[src/rtl/tlc_phase_fsm_if.sv]
// rtl/tlc_phase_fsm_if.sv - handshake between the phase sequencer and the shared phase timer
//   timer_en   : sequencer -> timer, count enable
//   t_max      : sequencer -> timer, terminal count (phase length - 1)
//   timer_done : timer -> sequencer, count has reached t_max
interface tlc_phase_fsm_if #(
    parameter int N = 6
);
    logic         timer_en;
    logic [N-1:0] t_max;
    logic         timer_done;

    modport master (
        output timer_en,
        output t_max,
        input  timer_done
    );

    modport slave (
        input  timer_en,
        input  t_max,
        output timer_done
    );
endinterface

[src/rtl/tlc_phase_fsm.sv]
// rtl/tlc_phase_fsm.sv - phase sequencer for the two-road traffic light with pedestrian walk
//   clk        : clock
//   res        : synchronous active-high reset
//   car_side   : side-road vehicle sensor (level)
//   ped_req    : pedestrian button (pulse or level)
//   flash      : flash/night mode request (level)
//   tmr        : timer handshake (timer_en, t_max out; timer_done in)
//   main_light : main road lamps {R,Y,G}
//   side_light : side road lamps {R,Y,G}
//   walk       : walk lamp
//   state      : current phase code
module tlc_phase_fsm #(
    parameter int N       = 6,
    parameter int T_MG    = 30,
    parameter int T_Y     = 4,
    parameter int T_AR    = 2,
    parameter int T_SG    = 20,
    parameter int T_WALK  = 15,
    parameter int T_FLASH = 1
) (
    input  logic             clk,
    input  logic             res,
    input  logic             car_side,
    input  logic             ped_req,
    input  logic             flash,
    tlc_phase_fsm_if.master  tmr,
    output logic [2:0]       main_light,
    output logic [2:0]       side_light,
    output logic             walk,
    output logic [2:0]       state
);

    typedef enum logic [2:0] {
        MG    = 3'd0,
        MY    = 3'd1,
        AR_A  = 3'd2,
        SG    = 3'd3,
        SY    = 3'd4,
        AR_B  = 3'd5,
        WALK  = 3'd6,
        FLASH = 3'd7
    } phase_t;

    // Terminal counts are one less than the phase length, truncated to the timer width.
    localparam logic [N-1:0] TM_MG    = N'(T_MG - 1);
    localparam logic [N-1:0] TM_Y     = N'(T_Y - 1);
    localparam logic [N-1:0] TM_AR    = N'(T_AR - 1);
    localparam logic [N-1:0] TM_SG    = N'(T_SG - 1);
    localparam logic [N-1:0] TM_WALK  = N'(T_WALK - 1);
    localparam logic [N-1:0] TM_FLASH = N'(T_FLASH - 1);

    phase_t cur;
    phase_t nxt;
    logic   blink;
    logic   blink_nxt;
    logic   car_pend;
    logic   car_nxt;
    logic   ped_pend;
    logic   ped_nxt;
    logic   advance;

    function automatic logic [N-1:0] tmax_of(input phase_t p);
        case (p)
            MG:        return TM_MG;
            MY, SY:    return TM_Y;
            AR_A, AR_B: return TM_AR;
            SG:        return TM_SG;
            WALK:      return TM_WALK;
            default:   return TM_FLASH;
        endcase
    endfunction

    function automatic logic [2:0] main_of(input phase_t p, input logic b);
        case (p)
            MG:      return 3'b001;
            MY:      return 3'b010;
            FLASH:   return b ? 3'b010 : 3'b000;
            default: return 3'b100;
        endcase
    endfunction

    function automatic logic [2:0] side_of(input phase_t p, input logic b);
        case (p)
            SG:      return 3'b001;
            SY:      return 3'b010;
            FLASH:   return b ? 3'b100 : 3'b000;
            default: return 3'b100;
        endcase
    endfunction

    assign tmr.timer_en = ~res;
    assign advance      = tmr.timer_done & tmr.timer_en;
    assign state        = cur;

    always_comb begin
        nxt       = cur;
        blink_nxt = blink;
        if (advance) begin
            if (flash && cur != FLASH) begin
                nxt       = FLASH;
                blink_nxt = 1'b1;
            end else begin
                case (cur)
                    FLASH: begin
                        if (flash) blink_nxt = ~blink;
                        else       nxt       = AR_B;
                    end
                    MG:      nxt = (car_pend || ped_pend) ? MY : MG;
                    MY:      nxt = AR_A;
                    AR_A:    nxt = car_pend ? SG : WALK;
                    SG:      nxt = SY;
                    SY:      nxt = AR_B;
                    AR_B:    nxt = ped_pend ? WALK : MG;
                    WALK:    nxt = MG;
                    default: nxt = MG;
                endcase
            end
        end

        // Requests are served by the phase they ask for; clearing on entry wins over a
        // coincident new request.
        if (nxt == SG && cur != SG) car_nxt = 1'b0;
        else                        car_nxt = car_pend | (car_side & (cur != SG));

        if (nxt == WALK && cur != WALK) ped_nxt = 1'b0;
        else                            ped_nxt = ped_pend | (ped_req & (cur != WALK));
    end

    // Lamp and terminal-count registers are loaded from the next phase so they change on
    // the same edge as the phase itself.
    always_ff @(posedge clk) begin
        if (res) begin
            cur        <= MG;
            blink      <= 1'b1;
            car_pend   <= 1'b0;
            ped_pend   <= 1'b0;
            main_light <= 3'b001;
            side_light <= 3'b100;
            walk       <= 1'b0;
            tmr.t_max  <= TM_MG;
        end else begin
            cur        <= nxt;
            blink      <= blink_nxt;
            car_pend   <= car_nxt;
            ped_pend   <= ped_nxt;
            main_light <= main_of(nxt, blink_nxt);
            side_light <= side_of(nxt, blink_nxt);
            walk       <= (nxt == WALK);
            tmr.t_max  <= tmax_of(nxt);
        end
    end

endmodule
[src/flat_wrapper.sv]
// flat-port wrapper written by rule: the top's interface ports become plain ports
module tlc_phase_fsm_flat 
#(
    parameter int N       = 6,
    parameter int T_MG    = 30,
    parameter int T_Y     = 4,
    parameter int T_AR    = 2,
    parameter int T_SG    = 20,
    parameter int T_WALK  = 15,
    parameter int T_FLASH = 1
)
  (clk, res, car_side, ped_req, flash, main_light, side_light, walk, state, tmr_timer_en, tmr_t_max, tmr_timer_done);
  tlc_phase_fsm_if #(.N(N)) tmr_i ();
  input  logic clk;
  input  logic res;
  input  logic car_side;
  input  logic ped_req;
  input  logic flash;
  output logic [2:0] main_light;
  output logic [2:0] side_light;
  output logic walk;
  output logic [2:0] state;
  output wire logic [$bits(tmr_i.timer_en)-1:0] tmr_timer_en;
  output wire logic [$bits(tmr_i.t_max)-1:0] tmr_t_max;
  input wire logic [$bits(tmr_i.timer_done)-1:0] tmr_timer_done;
  assign tmr_timer_en = tmr_i.timer_en;
  assign tmr_t_max = tmr_i.t_max;
  assign tmr_i.timer_done = tmr_timer_done;
  tlc_phase_fsm #(.N(N), .T_MG(T_MG), .T_Y(T_Y), .T_AR(T_AR), .T_SG(T_SG), .T_WALK(T_WALK), .T_FLASH(T_FLASH)) u_core (.clk(clk), .res(res), .car_side(car_side), .ped_req(ped_req), .flash(flash), .tmr(tmr_i), .main_light(main_light), .side_light(side_light), .walk(walk), .state(state));
endmodule
[config.mk]
export PLATFORM = asap7
export DESIGN_NAME = tlc_phase_fsm_flat
export DESIGN_NICKNAME = d
export VERILOG_FILES = /design/src/rtl/tlc_phase_fsm_if.sv /design/src/rtl/tlc_phase_fsm.sv /design/src/flat_wrapper.sv
export SDC_FILE = /design/constraint.sdc
export NUM_CORES = 1
export LEC_CHECK = 0
export BUFFER_PORTS_ARGS = -buffer_cell BUFx2_ASAP7_75t_R
export CORE_MARGIN = 0.5
export CORE_UTILIZATION = 61
export CORNER = BC
export CTS_BUF_LIST = BUFx8_ASAP7_75t_R
export CTS_CLUSTER_SIZE = 40
export DETAILED_ROUTE_END_ITERATION = 10
export PLACE_DENSITY = 0.85
export SLEW_MARGIN = 15
export SYNTH_ARGS = -nofsm -noshare
export SYNTH_HDL_FRONTEND = slang
export SYNTH_SLANG_ARGS = --single-unit
[constraint.sdc]
# times in ps, capacitances in fF
create_clock -name clk -period 270 [get_ports clk]
set_input_delay 13.5 -clock clk [delete_from_list [all_inputs] [get_ports clk]]
set_output_delay 13.5 -clock clk [all_outputs]
set_load 1 [all_outputs]
# --- Word level (Yosys, flattened, before mapping) ---
# Index checks and enable logic that the tools add are counted.
word_totals:
  reg_bits: 19
classes:
  n_eq_ne: 17
  muxes: 16
  n_bitwise: 7
  n_reduce_logical: 10
ops:
  columns: ["operator", "n"]
  rows:
  - ["case mux 5 bit (5 select lines)", 1]
  - ["== test 3 bit (second input constant)", 8]
  - ["case mux 3 bit (8 select lines)", 1]
  - ["2-to-1 mux 3 bit", 6]
  - ["case mux 3 bit (3 select lines)", 2]
  - ["== test 3 x 2 -> 1 bit (second input constant)", 4]
  - ["OR reduction 2 bit", 4]
  - ["== test 3 x 1 -> 1 bit (second input constant)", 2]
  - ["logical NOT 3 bit", 2]
  - ["!= test 3 bit (second input constant)", 2]
  - ["2-to-1 mux 1 bit", 5]
  - ["AND 1 bit", 3]
  - ["logical AND 1 bit", 3]
  - ["!= test 3 x 2 -> 1 bit (second input constant)", 1]
  - ["2-to-1 mux 2 bit", 1]
  - ["NOT 1 bit", 2]
  - ["bitwise OR 1 bit", 2]
  - ["logical OR 1 bit", 1]

# --- Longest topological paths before layout ---
logic_depth:
  ltp_word: 8
  depth_mapped: 7
  ltp_nobuf: 5

# --- Worst setup path before layout ---
# Ideal clock, no wire load.
synth_timing:
  path_type: "register -> register"
  start: "register u_core.cur[0] (netlist: u_core.state[0])"
  end: "register u_core.main_light[1]"
  arrival_ps: 158.2
  required_ps: 254.9
  slack_ps: 96.8
  stages_incl_launch_ff: 7
  cell_sequence: "DFFHQNx1 -> BUFx6f -> AND2x2 -> OA31x2 -> AOI211x1 -> AND3x1 -> OA21x2"
synth_between:
  elab_chain_len: 6
  elab_cells_between_ends: 22
synth_rtl:
  columns: ["element", "line", "source"]
  rows:
  - ["start, declared", "tlc_phase_fsm.sv:52", "phase_t cur;"]
  - ["start signal, assigned", "tlc_phase_fsm.sv:142", "cur <= nxt;"]
  - ["== test 3 bit (tied with other cells)", "tlc_phase_fsm.sv:103", "case (cur)"]
  - ["case mux 3 bit (8 select lines) (tied with other cells)", "tlc_phase_fsm.sv:103", null]
  - ["2-to-1 mux 3 bit or 2-to-1 mux 1 bit (tied branches)", "tlc_phase_fsm.sv:99", "if (flash && cur != FLASH) begin"]
  - ["2-to-1 mux 3 bit or 2-to-1 mux 1 bit (tied branches)", "tlc_phase_fsm.sv:98", "if (advance) begin"]
  - ["== test 3 bit (tied with other cells)", "tlc_phase_fsm.sv:74", "case (p)"]
  - ["case mux 3 bit (3 select lines) (*)", "tlc_phase_fsm.sv:74", null]
  - ["end signal, assigned", "tlc_phase_fsm.sv:146", "main_light <= main_of(nxt, blink_nxt);"]
  - ["end, declared", "tlc_phase_fsm.sv:27", "output logic [2:0] main_light,"]
# Every way passes the cells marked *; elsewhere a longest branch is shown, timed or not.
# A chain may end at the register's enable or synchronous reset.

# --- Worst setup path in the final report ---
# Ends and elaborated chain as after synthesis.

==> flow_metrics.tcl <==
set metrics [dict create \
    hold_end "u_core.car_pend$_SDFF_PP0_" \
    rrSetupSlack_ps 73 \
    rr_startpoint "u_core.state[0]$_SDFF_PP0_" \
    post_synth_num_cell_types 32 \
    std_cell_rows 17 \
    wl_per_cell_um 1.32 \
    place_hpwl_um 168 \
    reg2reg_depth 5 \
    synth_cells 103 \
    maxCapViolCount 0 \
    grt_pass1_vias 859 \
    setup_tns_ps 0 \
    place_area_um2 16.0 \
    synth_area_leaders "DFFHQNx1 35%, AO31x2 6.6%, AOI211x1 4.9%, INVx1 4.6%, AND2x2 3.7%" \
    initial_core_util_pct 65.1 \
    dieWidth_um 5.82 \
    m2_length_um 79 \
    syn_nets 109 \
    root_buffer "BUFx8" \
    areaGrowthSynthToFinish_pct 17.6 \
    fin_nets 130 \
    fmax_mhz 5070 \
    cts_tree "done" \
    path_max_fanout 8 \
    clkLatencyLatePin_ps 33 \
    status "complete, no violations" \
    worstHoldPathType "input port to flop" \
    cts_sinks 17 \
    slew_headroom_pct 77.5 \
    m4_length_um 16 \
    setup_viol 0 \
    synth_seq_area_share_pct 34.9 \
    cts.path.max_buffers 2 \
    hp-start "car_side" \
    yosysWarnings 1 \
    cp_slowest_cell "DFFHQNx1" \
    arrival_ps 223 \
    dp_slack_ps 68.8 \
    synth.avg_cell_area_um2 0.138 \
    drive_gt1_share_pct 46.3 \
    powerDensity_mw_per_mm2 15300 \
    rsz0062_at_grt "false" \
    die-area_um2 33.9 \
    synth_top_area_cell "DFFHQNx1" \
    gp_congestion 0.526 \
    ir_drop_v 0.00700 \
    reg2reg_to "u_core.main_light[1]$_SDFF_PP0_" \
    layout_min_cycle_time_ps 197 \
    end_kind "flop" \
    synth_top_area_share_pct 34.9 \
    clk_pin_slew_ps 10 \
    port_buffers 21 \
    cp_top_family "compound AO/OA/AOI/OAI gates" \
    htree_levels 1 \
    dr.pass1.iters 2 \
    diodes 0 \
    drt_iter0_markers 7 \
    ys_ff_latch 17 \
    cts_made_buffers 3 \
    setup_ws_ps 72.9 \
    finalHoldViolCount 0 \
    cp_num_cells 5 \
    final_antenna_net_count 0 \
    cp.required_ps 296 \
    total_power_w 0.000255 \
    drc 0 \
    routed_wl_um 208 \
    skew_ps 1.19 \
    grt_pass1_wl_um 346 \
    p_leak_nw 9.51 \
    maxSlewViolCount 0 \
    vias 921 \
    overflow 0 \
    die_h_um 5.82 \
    wl_m3_um 105 \
    max_stage_delay_ps 64 \
    crit_path_start_kind "flop" \
    fill_cells 107 \
    path_class "flop to flop" \
    cp_num_buf_inv 0 \
    io_pins 23 \
    via_per_inst 5.87 \
    grt_max_degree 14 \
    fin_area_um2 16.7 \
    track_usage_pct 8.13 \
    worstHoldPathCells 4 \
    synth_area_um2 14.2 \
    fin_crit_sh_pct 73.0 \
    cts_setup_buffers 0 \
    tightest_slew_ps 72.0 \
    cp_cell_sequence "AND2x2, OA31x2, AOI211x1, AND3x1, OA21x2" \
    core_area_um2 21.8 \
    hold_slack_ps 6.13 \
]
per-layer routing:
metal / GRT usage, % / up-vias / part of all wire [%]
M1: - / 387 / -
M3: 16.1 / 46 / 50
M2: 17.0 / 478 / 38
M5: 4.00 / 0 / 3.4
M6: 0 / 0 / 0
M7: 0 / - / 0
M4: 2.75 / 10 / 7.7
cell usage after synthesis (all sizes together):
library cell and n:
OA31 2, AOI21 3, OR4 1, AND3 1, DFFHQN 17, NAND2 3, NOR2 3, AOI22 1
BUF 7, AO21 5, AO31 4, OR2 2, AOI211 4, INV 19, AND2 9, OA211 2
OA21 5, AOI221 1, AO211 2, AND5 2, AO221 1, AND4 1, OAI21 3, TIELO 1
OR3 4
worst max path at each step:
stage,start,end,slack (ps)
after global routing,u_core.state[0]$_SDFF_PP0_,u_core.main_light[1]$_SDFF_PP0_,69
final,u_core.state[0]$_SDFF_PP0_,u_core.main_light[1]$_SDFF_PP0_,73
after CTS,u_core.state[0]$_SDFF_PP0_,u_core.main_light[1]$_SDFF_PP0_,74
after detailed placement,u_core.state[0]$_SDFF_PP0_,u_core.main_light[1]$_SDFF_PP0_,69
after floorplan,u_core.state[0]$_SDFF_PP0_,u_core.main_light[1]$_SDFF_PP0_,97
after global placement,u_core.state[0]$_SDFF_PP0_,u_core.main_light[1]$_SDFF_PP0_,73
power breakdown:
group | total [W] | switching, W | internal (W)
clock network | 0.0000824 | 0.0000313 | 0.0000512
registers | 0.000113 | 0.00000717 | 0.000106
logic | 0.0000592 | 0.0000299 | 0.0000293
tightest hold or removal path, delay by kind of cell:
| family | cells | cell delay, ps |
|---|---|---|
| buf+inv | 2 | 23 |
| compound gates | 2 | 14 |
kinds of logic (layout without fill, tap and decap cells):
group | Yosys count | count (layout) | synth area share [%]
buf+inv | 26 | 46 | 12.2
flops | 17 | 17 | 34.9
simple gates | 26 | 26 | 17.9
compound gates | 33 | 33 | 34.7
other cells | 1 | 1 | 0.308
cell usage in the layout, fill, tap and decap left out, drive strengths merged:
cell type and count:
AO211 2, OA211 2, AND5 2, AND3 1, TIELO 1, AOI21 3, AOI221 1, AND2 9
NOR2 3, OR3 4, AND4 1, INV 20, AO221 1, OAI21 3, OR2 2, AOI22 1
DFFHQN 17, AO21 5, BUF 26, OR4 1, AO31 4, NAND2 3, OA21 5, AOI211 4
OA31 2
repair_timing:
action / in CTS / in global routing
endpoints found under the hold margin: 2 / 0
gates resized for setup: 0 / 0
hold buffers: 2 / 0
stage by stage:
stage	cells	utilization, %
6_report	157	76.5
4_1_cts	157	76.5
2_1_floorplan	103	-
5_1_grt	157	76.5
3_5_place_dp	151	73.3
3_3_place_gp	151	73.3
flip-flops by register name, summed over array words and instances (netlist names):
| register | cells |
|---|---|
| u_core.tmr.t_max | 4 |
| u_core.main_light | 3 |
| u_core.side_light | 3 |
| u_core.state | 3 |
| u_core.blink | 1 |
| u_core.car_pend | 1 |
| u_core.ped_pend | 1 |
| u_core.walk | 1 |
layout make-up:
class	instances	area (um^2)	area share, %
inverters	19	0.991	5.94
clock buffers	3	0.525	3.14
tie cells	1	0.0437	0.262
clock inverters	1	0.0437	0.262
repair buffers	23	1.68	10.0
multi-input cells	59	7.46	44.7
well taps	34	0.991	5.94
flip-flops and latches	17	4.96	29.7
Note: power is estimated with default switching activity, not from simulation.
